===== config.mk =====
export PLATFORM = asap7
export DESIGN_NAME = seq_stage_controller
export DESIGN_NICKNAME = d
export VERILOG_FILES = /design/src/rtl/seq_stage_controller_pkg.sv /design/src/rtl/seq_stage_controller_mem_wait_timer.sv /design/src/rtl/seq_stage_controller.sv
export SDC_FILE = /design/constraint.sdc
export NUM_CORES = 1
export LEC_CHECK = 0
export BUFFER_PORTS_ARGS = -buffer_cell BUFx2_ASAP7_75t_R
export CORE_MARGIN = 1
export CORE_UTILIZATION = 45
export CORNER = WC
export DETAILED_ROUTE_END_ITERATION = 7
export GPL_TIMING_DRIVEN = 0
export HOLD_SLACK_MARGIN = 5.0
export PLACE_DENSITY_LB_ADDON = 0.05
export SLEW_MARGIN = 20
export SYNTH_ARGS = -nofsm -noshare
export SYNTH_HDL_FRONTEND = slang
export SYNTH_HIERARCHICAL = 1
export SYNTH_MINIMUM_KEEP_SIZE = 0
export SYNTH_SLANG_ARGS = --single-unit

===== constraint.sdc =====
# times in ps, capacitances in fF
create_clock -name clk -period 1342 [get_ports clk]
set_clock_uncertainty 20 [all_clocks]
set_input_delay 134.2 -clock clk [delete_from_list [all_inputs] [get_ports clk]]
set_output_delay 134.2 -clock clk [all_outputs]
set_load 1 [all_outputs]

===== src/rtl/seq_stage_controller_pkg.sv =====
// -----------------------------------------------------------------------------
// seq_stage_controller_pkg
// Shared definitions for the SEQ stage controller: Y86-64 status codes,
// instruction codes, controller state encodings and a helper that classifies
// data-memory instructions.
// Optional feature macro: SEQ_SINGLE_STEP_EN adds the PAUSE state encoding.
// -----------------------------------------------------------------------------
package seq_stage_controller_pkg;

    // Y86-64 status codes
    localparam logic [2:0] STAT_AOK = 3'd1;
    localparam logic [2:0] STAT_HLT = 3'd2;
    localparam logic [2:0] STAT_ADR = 3'd3;
    localparam logic [2:0] STAT_INS = 3'd4;

    // Y86-64 instruction codes
    localparam logic [3:0] I_HALT   = 4'h0;
    localparam logic [3:0] I_NOP    = 4'h1;
    localparam logic [3:0] I_RRMOVQ = 4'h2;
    localparam logic [3:0] I_IRMOVQ = 4'h3;
    localparam logic [3:0] I_RMMOVQ = 4'h4;
    localparam logic [3:0] I_MRMOVQ = 4'h5;
    localparam logic [3:0] I_OPQ    = 4'h6;
    localparam logic [3:0] I_JXX    = 4'h7;
    localparam logic [3:0] I_CALL   = 4'h8;
    localparam logic [3:0] I_RET    = 4'h9;
    localparam logic [3:0] I_PUSHQ  = 4'hA;
    localparam logic [3:0] I_POPQ   = 4'hB;

    typedef enum logic [3:0] {
        ST_IDLE      = 4'd0,
        ST_FETCH     = 4'd1,
        ST_DECODE    = 4'd2,
        ST_EXECUTE   = 4'd3,
        ST_MEMORY    = 4'd4,
        ST_WRITEBACK = 4'd5,
        ST_PCUPD     = 4'd6,
`ifdef SEQ_SINGLE_STEP_EN
        ST_HALT      = 4'd7,
        ST_PAUSE     = 4'd8
`else
        ST_HALT      = 4'd7
`endif
    } ctrl_state_e;

    // Instructions that touch data memory and therefore need the handshake
    function automatic logic is_mem_icode(input logic [3:0] ic);
        logic mem_s;
        case (ic)
            I_RMMOVQ, I_MRMOVQ, I_CALL, I_RET, I_PUSHQ, I_POPQ: mem_s = 1'b1;
            default:                                            mem_s = 1'b0;
        endcase
        return mem_s;
    endfunction

endpackage


===== src/rtl/seq_stage_controller_mem_wait_timer.sv =====
// -----------------------------------------------------------------------------
// seq_stage_controller_mem_wait_timer
// Counts cycles spent waiting in the MEMORY stage. The count restarts from 0
// whenever clear is high and saturates at MEM_TIMEOUT-1; expired flags that
// the current MEMORY cycle is the last one allowed.
// Ports:
//   clk, rst      clock and synchronous active-high reset
//   clear         force count to 0 (controller not in MEMORY)
//   count_en      advance count (controller in MEMORY)
//   expired       count has reached MEM_TIMEOUT-1
// -----------------------------------------------------------------------------
module seq_stage_controller_mem_wait_timer #(
    parameter int MEM_TIMEOUT = 16
) (
    input  logic clk,
    input  logic rst,
    input  logic clear,
    input  logic count_en,
    output logic expired
);

    localparam int TW = (MEM_TIMEOUT > 2) ? $clog2(MEM_TIMEOUT) : 1;
    localparam logic [TW-1:0] LAST = TW'(MEM_TIMEOUT - 1);

    logic [TW-1:0] count_r;

    // Wait counter: cleared outside MEMORY, holds at LAST so it cannot wrap
    always_ff @(posedge clk) begin
        if (rst) begin
            count_r <= {TW{1'b0}};
        end else if (clear) begin
            count_r <= {TW{1'b0}};
        end else if (count_en && (count_r != LAST)) begin
            count_r <= count_r + {{(TW-1){1'b0}}, 1'b1};
        end else begin
            count_r <= count_r;
        end
    end

    assign expired = (count_r == LAST);

endmodule


===== src/rtl/seq_stage_controller.sv =====
// -----------------------------------------------------------------------------
// seq_stage_controller
// Multi-cycle sequencer for the Y86-64 SEQ datapath. One stage enable per
// cycle (FETCH, DECODE, EXECUTE, MEMORY, WRITEBACK, PCUPD), data-memory
// request/ready handshake with timeout, Y86 status tracking and saturating
// cycle / retired-instruction counters. All outputs are registered.
// Optional feature macro: SEQ_SINGLE_STEP_EN -- adds input step and a PAUSE
// state entered after every PCUPD; step=1 in PAUSE resumes at FETCH.
// Ports:
//   clk, rst                 clock, synchronous active-high reset
//   step (macro only)        single-step resume from PAUSE
//   start                    leave IDLE (ignored elsewhere)
//   icode, instr_valid,
//   imem_error               fetch-stage status
//   mem_ready, dmem_error    data-memory handshake (error qualified by ready)
//   *_en                     stage enables, one-hot or all zero
//   mem_req                  data-memory request
//   stat                     Y86 status (AOK/HLT/ADR/INS)
//   halted, busy             machine stopped / executing
//   cycle_count, instr_count saturating counters
// -----------------------------------------------------------------------------
module seq_stage_controller
    import seq_stage_controller_pkg::*;
#(
    parameter int CNT_W       = 32,
    parameter int MEM_TIMEOUT = 16
) (
    input  logic             clk,
    input  logic             rst,
`ifdef SEQ_SINGLE_STEP_EN
    input  logic             step,
`endif
    input  logic             start,
    input  logic [3:0]       icode,
    input  logic             instr_valid,
    input  logic             imem_error,
    input  logic             mem_ready,
    input  logic             dmem_error,
    output logic             fetch_en,
    output logic             decode_en,
    output logic             execute_en,
    output logic             memory_en,
    output logic             wb_en,
    output logic             pc_en,
    output logic             mem_req,
    output logic [2:0]       stat,
    output logic             halted,
    output logic             busy,
    output logic [CNT_W-1:0] cycle_count,
    output logic [CNT_W-1:0] instr_count
);

    localparam logic [CNT_W-1:0] CNT_MAX = {CNT_W{1'b1}};
    localparam logic [CNT_W-1:0] CNT_ONE = {{(CNT_W-1){1'b0}}, 1'b1};

    ctrl_state_e state_r;
    ctrl_state_e nxt_state_s;
    logic [2:0]  nxt_stat_s;
    logic        retire_s;
    logic        nxt_mem_req_s;
    logic        nxt_busy_s;
    logic        in_mem_s;
    logic        tmr_expired_s;

    assign in_mem_s = (state_r == ST_MEMORY);

    seq_stage_controller_mem_wait_timer #(
        .MEM_TIMEOUT (MEM_TIMEOUT)
    ) u_mem_wait_timer (
        .clk      (clk),
        .rst      (rst),
        .clear    (!in_mem_s),
        .count_en (in_mem_s),
        .expired  (tmr_expired_s)
    );

    // Next-state, status update and retire decision for the current stage
    always_comb begin
        nxt_state_s = state_r;
        nxt_stat_s  = stat;
        retire_s    = 1'b0;
        case (state_r)
            ST_IDLE: begin
                if (start) begin
                    nxt_state_s = ST_FETCH;
                end else begin
                    nxt_state_s = ST_IDLE;
                end
            end
            ST_FETCH: begin
                if (imem_error) begin
                    nxt_stat_s  = STAT_ADR;
                    nxt_state_s = ST_HALT;
                end else if (!instr_valid) begin
                    nxt_stat_s  = STAT_INS;
                    nxt_state_s = ST_HALT;
                end else if (icode == I_HALT) begin
                    // halt retires: it counts as an executed instruction
                    nxt_stat_s  = STAT_HLT;
                    nxt_state_s = ST_HALT;
                    retire_s    = 1'b1;
                end else begin
                    nxt_state_s = ST_DECODE;
                end
            end
            ST_DECODE:  nxt_state_s = ST_EXECUTE;
            ST_EXECUTE: nxt_state_s = ST_MEMORY;
            ST_MEMORY: begin
                // mem_req marks a memory instruction; others pass in one cycle
                if (!mem_req) begin
                    nxt_state_s = ST_WRITEBACK;
                end else if (mem_ready) begin
                    if (dmem_error) begin
                        nxt_stat_s  = STAT_ADR;
                        nxt_state_s = ST_HALT;
                    end else begin
                        nxt_state_s = ST_WRITEBACK;
                    end
                end else if (tmr_expired_s) begin
                    nxt_stat_s  = STAT_ADR;
                    nxt_state_s = ST_HALT;
                end else begin
                    nxt_state_s = ST_MEMORY;
                end
            end
            ST_WRITEBACK: nxt_state_s = ST_PCUPD;
            ST_PCUPD: begin
                retire_s = 1'b1;
`ifdef SEQ_SINGLE_STEP_EN
                nxt_state_s = ST_PAUSE;
`else
                nxt_state_s = ST_FETCH;
`endif
            end
`ifdef SEQ_SINGLE_STEP_EN
            ST_PAUSE: begin
                if (step) begin
                    nxt_state_s = ST_FETCH;
                end else begin
                    nxt_state_s = ST_PAUSE;
                end
            end
`endif
            ST_HALT: nxt_state_s = ST_HALT;
            default: begin
                nxt_state_s = ST_IDLE;
                nxt_stat_s  = STAT_AOK;
            end
        endcase
    end

    // Request decision: chosen on MEMORY entry from icode, then held while waiting
    always_comb begin
        nxt_mem_req_s = 1'b0;
        if (nxt_state_s == ST_MEMORY) begin
            if (state_r == ST_MEMORY) begin
                nxt_mem_req_s = mem_req;
            end else begin
                nxt_mem_req_s = is_mem_icode(icode);
            end
        end else begin
            nxt_mem_req_s = 1'b0;
        end
    end

    // Busy covers every state that is actively executing an instruction
    always_comb begin
        case (nxt_state_s)
            ST_IDLE, ST_HALT: nxt_busy_s = 1'b0;
`ifdef SEQ_SINGLE_STEP_EN
            ST_PAUSE:         nxt_busy_s = 1'b0;
`endif
            default:          nxt_busy_s = 1'b1;
        endcase
    end

    // Controller state, registered outputs and saturating counters
    always_ff @(posedge clk) begin
        if (rst) begin
            state_r     <= ST_IDLE;
            fetch_en    <= 1'b0;
            decode_en   <= 1'b0;
            execute_en  <= 1'b0;
            memory_en   <= 1'b0;
            wb_en       <= 1'b0;
            pc_en       <= 1'b0;
            mem_req     <= 1'b0;
            stat        <= STAT_AOK;
            halted      <= 1'b0;
            busy        <= 1'b0;
            cycle_count <= {CNT_W{1'b0}};
            instr_count <= {CNT_W{1'b0}};
        end else begin
            state_r    <= nxt_state_s;
            fetch_en   <= (nxt_state_s == ST_FETCH);
            decode_en  <= (nxt_state_s == ST_DECODE);
            execute_en <= (nxt_state_s == ST_EXECUTE);
            memory_en  <= (nxt_state_s == ST_MEMORY);
            wb_en      <= (nxt_state_s == ST_WRITEBACK);
            pc_en      <= (nxt_state_s == ST_PCUPD);
            mem_req    <= nxt_mem_req_s;
            stat       <= nxt_stat_s;
            halted     <= (nxt_state_s == ST_HALT);
            busy       <= nxt_busy_s;
            // busy is the registered view of the current state, so this counts
            // every executing cycle including one that faults
            if (busy && (cycle_count != CNT_MAX)) begin
                cycle_count <= cycle_count + CNT_ONE;
            end else begin
                cycle_count <= cycle_count;
            end
            if (retire_s && (instr_count != CNT_MAX)) begin
                instr_count <= instr_count + CNT_ONE;
            end else begin
                instr_count <= instr_count;
            end
        end
    end

endmodule


==> results.tsv, run 1 <==
stage	metric	value	unit
power	intPower	0.0843	mW
routing	wire_per_inst	1.89	µm
floorplanning	rows	42	
cells_and_area	area_growth	17.1	%
run_status	status	finished, final reports clean	
floorplanning	ioPinCount	87	
timing	fin_crit	579	ps
worst_setup_path	critical-path-slowest-cell	DFFHQNx1	
yosys	ys.flop_type	DFFHQNx1	
floorplanning	die_h	13.7	µm
routing	vias	4714	
yosys	synth.distinct_cells	31	
worst_setup_path	cp.arrival	652	ps
power	p_per_area	1590	mW/mm²
cells_and_area	final_cell_mix	114 x BUFx2, 96 x INVx1, 83 x DFFHQNx1, 43 x OR3x1, 32 x AND3x1	
clock_network	clkLatencyLatePin	94	ps
yosys	syn_area	61.3	µm²
timing	drv_slew	0	
yosys	async_reset_ff_frac	0	
worst_setup_path	crit_required	1414	ps
power	leakagePower	967	nW
yosys	avgSynthCellArea	0.122	µm²
placement	dpl_cell_area	70.0	µm²
placement	hpwl	978	µm
worst_setup_path	worstReg2RegStart	cycle_count[0]$_SDFFE_PP0P_	
clock_network	postCtsSetupRepairBufs	0	
worst_setup_path	critical_path_class	reg -> reg	
placement	routabilityCongestion	0.529	
yosys	ys_warn_count	33	
worst_setup_path	critPathMaxFanout	6	
yosys	ys_seq_elements	83	
clock_network	clock_tree.buffer_depth	2	
clock_network	htreeDepth	3	
worst_setup_path	crit_buf_inv	1	
timing	slew_headroom	0.615	
clock_network	clock_sinks	83	
global_routing	grt_use_total	0.0874	
placement	portBuffers	86	
timing	rsz0062_at_grt	no	
timing	setup-violations-final	0	
timing	hold_viol	0	
floorplanning	core	132	µm²
power	seqPwrFrac	0.544	
worst_setup_path	end_kind	flop	
worst_setup_path	reg2regPathDepth	7	
routing	drc_errors	0	
global_routing	grt_max_degree	13	
timing	fmax	1.73	GHz
routing	drt_iter0_markers	83	
hold_path	hold_path_end	cycle_count[31]$_SDFFE_PP0P_	
worst_setup_path	startpoint_type	flop	
hold_path	hp-start	cycle_count[31]$_SDFFE_PP0P_	
clock_network	hold_buffers	0	
cells_and_area	fin_nets	611	
clock_network	cts_tree	built	
clock_network	cts_resized	0	
floorplanning	start_util	0.465	
yosys	ys_seq_area_frac	0.395	
cells_and_area	fin_area	71.7	µm²
timing	whs	64.4	ps
power	p_comb_frac	0.141	
timing	worst_pin_slew	123	ps
floorplanning	die_area	187	µm²
routing	ant_nets	0	
routing	via_per_inst	6.84	
timing	tns	0	ps
hold_path	hold_depth	1	
job	drv_cap	0	
yosys	synth_fp_nets	514	
routing	wirelength	1300	µm
global_routing	grt_pass1_wl	2070	µm
clock_network	cts_made_buffers	9	
worst_setup_path	cp_cell_sequence	OR5x2 -> OR3x1 -> OR2x2 -> OR3x2 -> OR4x1 -> OA211x2 -> BUFx6f	
cells_and_area	antenna_cells	0	
worst_setup_path	regToRegSetupSlack	763	ps
clock_network	path_clk_slew	38	ps
routing	dr.pass1.iters	2	
clock_network	cts_root_buf	BUFx4	
hold_path	hp-class	reg -> reg	
worst_setup_path	rr_endpoint	cycle_count[26]$_SDFFE_PP0P_	
power	clockPowerShare	0.316	
floorplanning	die_width	13.7	µm
global_routing	grt_pass1_vias	4428	
worst_setup_path	critPathLaunch	cycle_count[0]$_SDFFE_PP0P_	
worst_setup_path	cpPeakStageDelay	111	ps
cells_and_area	mostFrequentLayoutCell	BUFx2	
power	ir_drop	0.633	mV
power	switching_power	0.0288	mW
worst_setup_path	critPathTopFamily	simple AND/OR/NAND/NOR gates	
cells_and_area	drive_gt1_frac	0.349	
global_routing	overflow	0	
power	switching_share	0.252	
timing	post-route-period-util	0.432	
yosys	synthCells	503	
## layout make-up
type,count,area (µm²)
inverters,96,4.20
multi-input cells,294,30.6
plain buffers,30,2.30
well taps,84,2.45
clock buffers,16,1.74
flip-flops and latches,83,24.2
fillers,796,59.9
repair buffers,86,6.27
## metal layers
metal  GRT usage  up-vias  wire [µm]
M2         0.204     2514        547
M4        0.0303       56        114
M1             -     1885          -
M7             0        -          0
M6             0        0          0
M5        0.0323        0         48
M3         0.163      259        588
## worst max path at each step
| stage | end | slack [ps] | depth (start not counted) |
|---|---|---|---|
| 6_report | cycle_count[26]$_SDFFE_PP0P_ | 763 | 7 |
| 5_1_grt | instr_count[1]$_SDFFE_PP0P_ | 746 | 7 |
| 4_1_cts | cycle_count[26]$_SDFFE_PP0P_ | 767 | 7 |
| 3_5_place_dp | instr_count[6]$_SDFFE_PP0P_ | 700 | 8 |
| 3_3_place_gp | instr_count[6]$_SDFFE_PP0P_ | 701 | 8 |
| 2_1_floorplan | instr_count[6]$_SDFFE_PP0P_ | 759 | 7 |
## Yosys cell counts, drive strengths merged, types with 14 or more instances
cell	number	area share
OR4	34	0.058
OR3	44	0.063
AOI21	15	0.029
OA21	15	0.025
NAND2	19	0.027
AND3	33	0.047
DFFHQN	83	0.39
OR2	16	0.023
INV	96	0.069
OAI21	14	0.027
AND2	15	0.021
NOR2	21	0.030
BUF	30	0.038
## registers in the layout (all words and copies together) (netlist names)
name and cells:
u_mem_wait_timer/count_r 4, execute_en 1, halted 1, state_r 3, stat 3, wb_en 1
fetch_en 1, cycle_count 32, busy 1, memory_en 1, pc_en 1, mem_req 1
decode_en 1, instr_count 32
## kinds of logic after synthesis
family,after synthesis,synth area share
flops,83,0.395
xor+xnor,10,0.0262
compound gates,80,0.158
buf+inv,126,0.106
simple gates,204,0.315
## through the flow
step / util / setup slack [ps] / power (mW) / instances
after floorplan: - / 759 / 0.0766 / 503
after global placement: 0.532 / 701 / 0.0803 / 673
after detailed placement: 0.532 / 700 / 0.0804 / 673
after CTS: 0.545 / 767 / 0.115 / 689
after global routing: 0.545 / 746 / 0.118 / 689
final: 0.545 / 763 / 0.114 / 689
## power by group through the flow
stage	clock (mW)	sequential (mW)	combinational (mW)
after floorplan	0	0.0642	0.0124
after global placement	0	0.0644	0.0159
after detailed placement	0	0.0644	0.0160
after CTS	0.0367	0.0620	0.0161
after global routing	0.0386	0.0620	0.0169
final	0.0360	0.0620	0.0161
Power figures use the tool's default switching activity.
==> run 2, diff against run 1 <==
==> constraint.sdc (replaced) <==
# times in ps, capacitances in fF
create_clock -name clk -period 607 [get_ports clk]
set_clock_uncertainty 20 [all_clocks]
set_input_delay 60.7 -clock clk [delete_from_list [all_inputs] [get_ports clk]]
set_output_delay 60.7 -clock clk [all_outputs]
set_load 1 [all_outputs]
==> run 2 against run 1 <==
Flip-flop and latch count unchanged. Sequential share of layout area hardly changed. Cell count increased by 0.15%. Largest cell class unchanged.
==> results.tsv, run 2 (same netlist as run 1, synthesis figures left out) <==
stage	metric	value	unit
worst_setup_path	crit_required	680	ps
floorplanning	start_util	0.465	
floorplanning	ioPinCount	87	
clock_network	clkLatencyLatePin	94	ps
worst_setup_path	end_kind	flop	
power	ir_drop	1.39	mV
clock_network	clock_sinks	83	
cells_and_area	seq_area	24.2	µm²
global_routing	overflow	0	
power	p_per_area	3500	mW/mm²
timing	fin_crit	578	ps
placement	post-place-cells	673	
clock_network	htreeDepth	3	
power	total_power	0.251	mW
timing	post-route-period-util	0.952	
hold_path	hp-start	instr_valid	
clock_network	cts_tree	built	
hold_path	hold_depth	4	
hold_path	hp-class	in -> reg	
placement	portBuffers	86	
timing	rsz0062_at_grt	no	
worst_setup_path	critPathMaxFanout	6	
timing	setup-violations-final	0	
global_routing	m4_usage	0.0298	
routing	wirelength	1300	µm
global_routing	grt_max_degree	13	
cells_and_area	area_growth	17.2	%
worst_setup_path	critical_path_class	reg -> reg	
worst_setup_path	startpoint_type	flop	
timing	worst_pin_slew	124	ps
clock_network	cts_made_buffers	9	
run_status	status	finished, final reports clean	
cells_and_area	mostFrequentLayoutCell	BUFx2	
global_routing	grt.busiest_layer	M2	
cells_and_area	fillers	798	
clock_network	clock_tree.buffer_depth	2	
routing	wire_per_inst	1.88	µm
placement	routabilityCongestion	0.529	
floorplanning	die_h	13.7	µm
cells_and_area	multiInputGateArea	30.6	µm²
cells_and_area	drive_gt1_frac	0.350	
clock_network	cts_root_buf	BUFx4	
worst_setup_path	reg2regPathDepth	7	
floorplanning	core	132	µm²
placement	hpwl	978	µm
clock_network	cts_resized	0	
global_routing	grt_pass1_vias	4435	
cells_and_area	final_cells	690	
global_routing	use_m3	0.164	
worst_setup_path	cp.arrival	651	ps
timing	hold_viol	0	
timing	drv_slew	0	
power	leakagePower	968	nW
floorplanning	die_area	187	µm²
timing	fmax	1.73	GHz
clock_network	path_clk_slew	38	ps
global_routing	grt_pass1_wl	2070	µm
global_routing	use_m2	0.204	
timing	slew_headroom	0.613	
cells_and_area	final_cell_mix	115 x BUFx2, 96 x INVx1, 83 x DFFHQNx1, 43 x OR3x1, 32 x AND3x1	
routing	dr.pass1.iters	3	
routing	ant_nets	0	
cells_and_area	fin_nets	612	
cells_and_area	top_regs	cycle_count (32), instr_count (32), u_mem_wait_timer/count_r (4)	
routing	vias	4700	
floorplanning	rows	42	
job	drv_cap	0	
floorplanning	die_width	13.7	µm
worst_setup_path	rr_endpoint	cycle_count[26]$_SDFFE_PP0P_	
routing	via_per_inst	6.81	
hold_path	hold_path_end	stat[2]$_SDFFE_PP0P_	
worst_setup_path	regToRegSetupSlack	29	ps
worst_setup_path	worstReg2RegStart	cycle_count[0]$_SDFFE_PP0P_	
clock_network	postCtsSetupRepairBufs	0	
routing	drt_iter0_markers	87	
global_routing	grt_use_total	0.0875	
timing	tns	0	ps
cells_and_area	antenna_cells	0	
routing	drc_errors	0	
[run 2: cell types whose count changed in the layout (fill, tap and decap cells not counted)]
cell / change
BUFx2: +1
[run 2: critical path, stage by stage, from the launching register on]
cell      delay [ps]
DFFHQNx1         112
OR5x2            101
OR3x1             60
OR2x2             51
OR3x2             73
OR4x1             70
OA211x2           61
BUFx6f            27
[run 2: how the worst max path moves through the flow]
stage,startpoint,endpoint,depth (start not counted)
4_1_cts,cycle_count[0]$_SDFFE_PP0P_,cycle_count[26]$_SDFFE_PP0P_,7
2_1_floorplan,cycle_count[0]$_SDFFE_PP0P_,cycle_count[26]$_SDFFE_PP0P_,7
3_3_place_gp,instr_count[26]$_SDFFE_PP0P_,instr_count[1]$_SDFFE_PP0P_,7
6_report,cycle_count[0]$_SDFFE_PP0P_,cycle_count[26]$_SDFFE_PP0P_,7
5_1_grt,instr_count[26]$_SDFFE_PP0P_,instr_count[1]$_SDFFE_PP0P_,7
3_5_place_dp,instr_count[26]$_SDFFE_PP0P_,instr_count[1]$_SDFFE_PP0P_,7
[run 2: cell type report]
| cell class | instances | area share |
|---|---|---|
| well taps | 84 | 0.0341 |
| repair buffers | 87 | 0.0883 |
| clock buffers | 16 | 0.0242 |
| inverters | 96 | 0.0585 |
| plain buffers | 30 | 0.0321 |
| multi-input cells | 294 | 0.426 |
| flip-flops and latches | 83 | 0.337 |
[run 2: timing repair]
item,in CTS,in global routing
hold buffers,1,0
endpoints found under the setup margin,0,0
endpoints found under the hold margin,4,0
[run 2: through the flow]
stage / setup WS, ps / hold WS [ps] / area, µm² / util
floorplan: 68.3 / 60.8 / 61.3 / -
global placement: 34.2 / 64.6 / 70.0 / 0.532
detailed placement: 34.5 / 64.2 / 70.0 / 0.532
CTS: 32.2 / 11.0 / 71.8 / 0.545
global route: 11.0 / 12.3 / 71.8 / 0.545
finish: 29.1 / 13.0 / 71.8 / 0.545
[run 2: metal layers]
layer | wire length, µm | share of wire
M6 | 0 | 0
M2 | 551 | 0.42
M4 | 110 | 0.085
M3 | 589 | 0.45
M7 | 0 | 0
M5 | 48 | 0.037
[run 2: power breakdown]
group	internal [mW]	total, mW	leakage [nW]	switching (mW)
Clock	0.0380	0.0799	28.5	0.0418
Sequential	0.134	0.137	211	0.00293
Combinational	0.0148	0.0347	729	0.0191
==> run 3, diff against run 2 <==
--- a/config.mk
+++ b/config.mk
@@ -12,6 +12,7 @@
 export DETAILED_ROUTE_END_ITERATION = 7
 export GPL_TIMING_DRIVEN = 0
 export HOLD_SLACK_MARGIN = 5.0
+export MAX_ROUTING_LAYER = M5
 export PLACE_DENSITY_LB_ADDON = 0.05
 export SLEW_MARGIN = 20
 export SYNTH_ARGS = -nofsm -noshare
==> run 3 against run 2 <==
Sequential share of layout area did not move. Die area stayed put. Flip-flop and latch count did not move. Sequential power about the same. Critical path depth unchanged. Via count decreased by 0.38%. Wire length hardly changed. Hold slack better by 0.59 ps. Non-clock buffer count did not move. Global-route usage up 2.7 points. Critical path type unchanged. Highest routed layer unchanged.
==> results.tsv, run 3 (same netlist as run 1, synthesis figures left out) <==
stage	metric	value	unit
run_status	status	finished, final reports clean	
global_routing	grt_pass1_wl	2060	µm
cells_and_area	drive_gt1_frac	0.350	
clock_network	clock_tree.buffer_depth	2	
cells_and_area	seq_area	24.2	µm²
timing	worst_pin_slew	123	ps
routing	dr.pass1.iters	3	
power	p_comb_frac	0.138	
timing	slew_headroom	0.614	
timing	setup-violations-final	0	
cells_and_area	multiInputGateArea	30.6	µm²
timing	hold_viol	0	
cells_and_area	top_regs	cycle_count (32), instr_count (32), u_mem_wait_timer/count_r (4)	
floorplanning	core	132	µm²
timing	tns	0	ps
clock_network	path_clk_slew	38	ps
cells_and_area	final_cell_mix	115 x BUFx2, 96 x INVx1, 83 x DFFHQNx1, 43 x OR3x1, 32 x AND3x1	
routing	ant_nets	0	
floorplanning	die_h	13.7	µm
cells_and_area	mostFrequentLayoutCell	BUFx2	
power	switching_share	0.253	
floorplanning	ioPinCount	87	
routing	via_per_inst	6.79	
cells_and_area	fin_nets	612	
worst_setup_path	critPathMaxFanout	6	
clock_network	postCtsSetupRepairBufs	0	
clock_network	cts_made_buffers	9	
power	intPower	0.187	mW
cells_and_area	antenna_cells	0	
power	switching_power	0.0636	mW
worst_setup_path	crit_required	679	ps
worst_setup_path	startpoint_type	flop	
global_routing	overflow	0	
power	ir_drop	1.39	mV
hold_path	hold_depth	4	
routing	vias	4682	
clock_network	clkLatencyLatePin	93	ps
worst_setup_path	cp.depth	7	
worst_setup_path	critical_path_class	reg -> reg	
clock_network	cts_resized	0	
placement	hpwl	978	µm
worst_setup_path	critical-path-slowest-cell	DFFHQNx1	
power	total_power	0.251	mW
cells_and_area	fillers	798	
hold_path	hp-class	in -> reg	
floorplanning	start_util	0.465	
floorplanning	rows	42	
routing	drc_errors	0	
timing	post-route-period-util	0.955	
routing	drt_iter0_markers	91	
timing	drv_slew	0	
global_routing	grt_pass1_vias	4446	
clock_network	hold_buffers	1	
timing	rsz0062_at_grt	no	
worst_setup_path	cp_cell_sequence	OR5x2 -> OR3x1 -> OR2x2 -> OR3x2 -> OR4x1 -> OA211x2 -> BUFx6f	
worst_setup_path	critPathTopFamily	simple AND/OR/NAND/NOR gates	
power	seqPwrFrac	0.545	
routing	wirelength	1300	µm
worst_setup_path	cp.arrival	652	ps
cells_and_area	area_growth	17.2	%
placement	portBuffers	86	
global_routing	grt_max_degree	13	
floorplanning	die_area	187	µm²
timing	fin_crit	580	ps
floorplanning	die_width	13.7	µm
power	leakagePower	968	nW
placement	dpl_cell_area	70.0	µm²
routing	wire_per_inst	1.88	µm
clock_network	htreeDepth	3	
cells_and_area	fin_area	71.8	µm²
global_routing	grt_use_total	0.114	
worst_setup_path	end_kind	flop	
worst_setup_path	cpPeakStageDelay	112	ps
clock_network	clock_sinks	83	
job	drv_cap	0	
clock_network	cts_root_buf	BUFx4	
worst_setup_path	crit_buf_inv	1	
timing	fmax	1.73	GHz
power	p_per_area	3500	mW/mm²
worst_setup_path	reg2regPathDepth	7	
power	clockPowerShare	0.317	
placement	routabilityCongestion	0.576	
clock_network	cts_tree	built	
## run 3: cell counts in the layout (fill, tap and decap cells not counted)
Identical to the previous run, type by type.
## run 3: area by class of cell
cell class	count	area share
plain buffers	30	0.0321
clock buffers	16	0.0242
inverters	96	0.0585
flip-flops and latches	83	0.337
repair buffers	87	0.0883
well taps	84	0.0341
multi-input cells	294	0.426
## run 3: power by group through the flow
stage	clock [mW]	combinational [mW]	sequential (mW)
CTS	0.0811	0.0348	0.137
finish	0.0797	0.0346	0.137
global placement	0	0.0344	0.142
floorplan	0	0.0267	0.142
global route	0.0854	0.0366	0.137
detailed placement	0	0.0346	0.142
## run 3: worst paths after layout
check	slack, ps	start	endpoint
setup reg to reg	27	cycle_count[0]$_SDFFE_PP0P_	cycle_count[26]$_SDFFE_PP0P_
setup / recovery	27	cycle_count[0]$_SDFFE_PP0P_	cycle_count[26]$_SDFFE_PP0P_
hold / removal	14	instr_valid	stat[2]$_SDFFE_PP0P_
hold reg to reg	65	cycle_count[31]$_SDFFE_PP0P_	cycle_count[31]$_SDFFE_PP0P_
## run 3: per-stage QoR
step | cells | utilization | setup WS (ps) | hold WS, ps
2_1_floorplan | 503 | - | 68.3 | 60.8
3_3_place_gp | 673 | 0.532 | 34.2 | 64.6
4_1_cts | 690 | 0.545 | 32.2 | 11.0
5_1_grt | 690 | 0.545 | 11.0 | 12.3
3_5_place_dp | 673 | 0.532 | 34.4 | 64.2
6_report | 690 | 0.545 | 27.3 | 13.6
## run 3: metal layers
metal	GRT usage	up-vias	part of all wire	wire, µm
M4	0.0242	54	0.072	94
M6	-	0	0	0
M2	0.210	2499	0.43	563
M5	0.0327	0	0.039	50
M1	-	1887	-	-
M7	-	-	0	0
M3	0.163	242	0.45	589
## run 3: worst min-delay path, delay by kind of cell
kind / cells / cell delay [ps]
AO/OA/AOI/OAI: 1 / 27
buffers and inverters: 1 / 24
AND/OR/NAND/NOR: 2 / 39
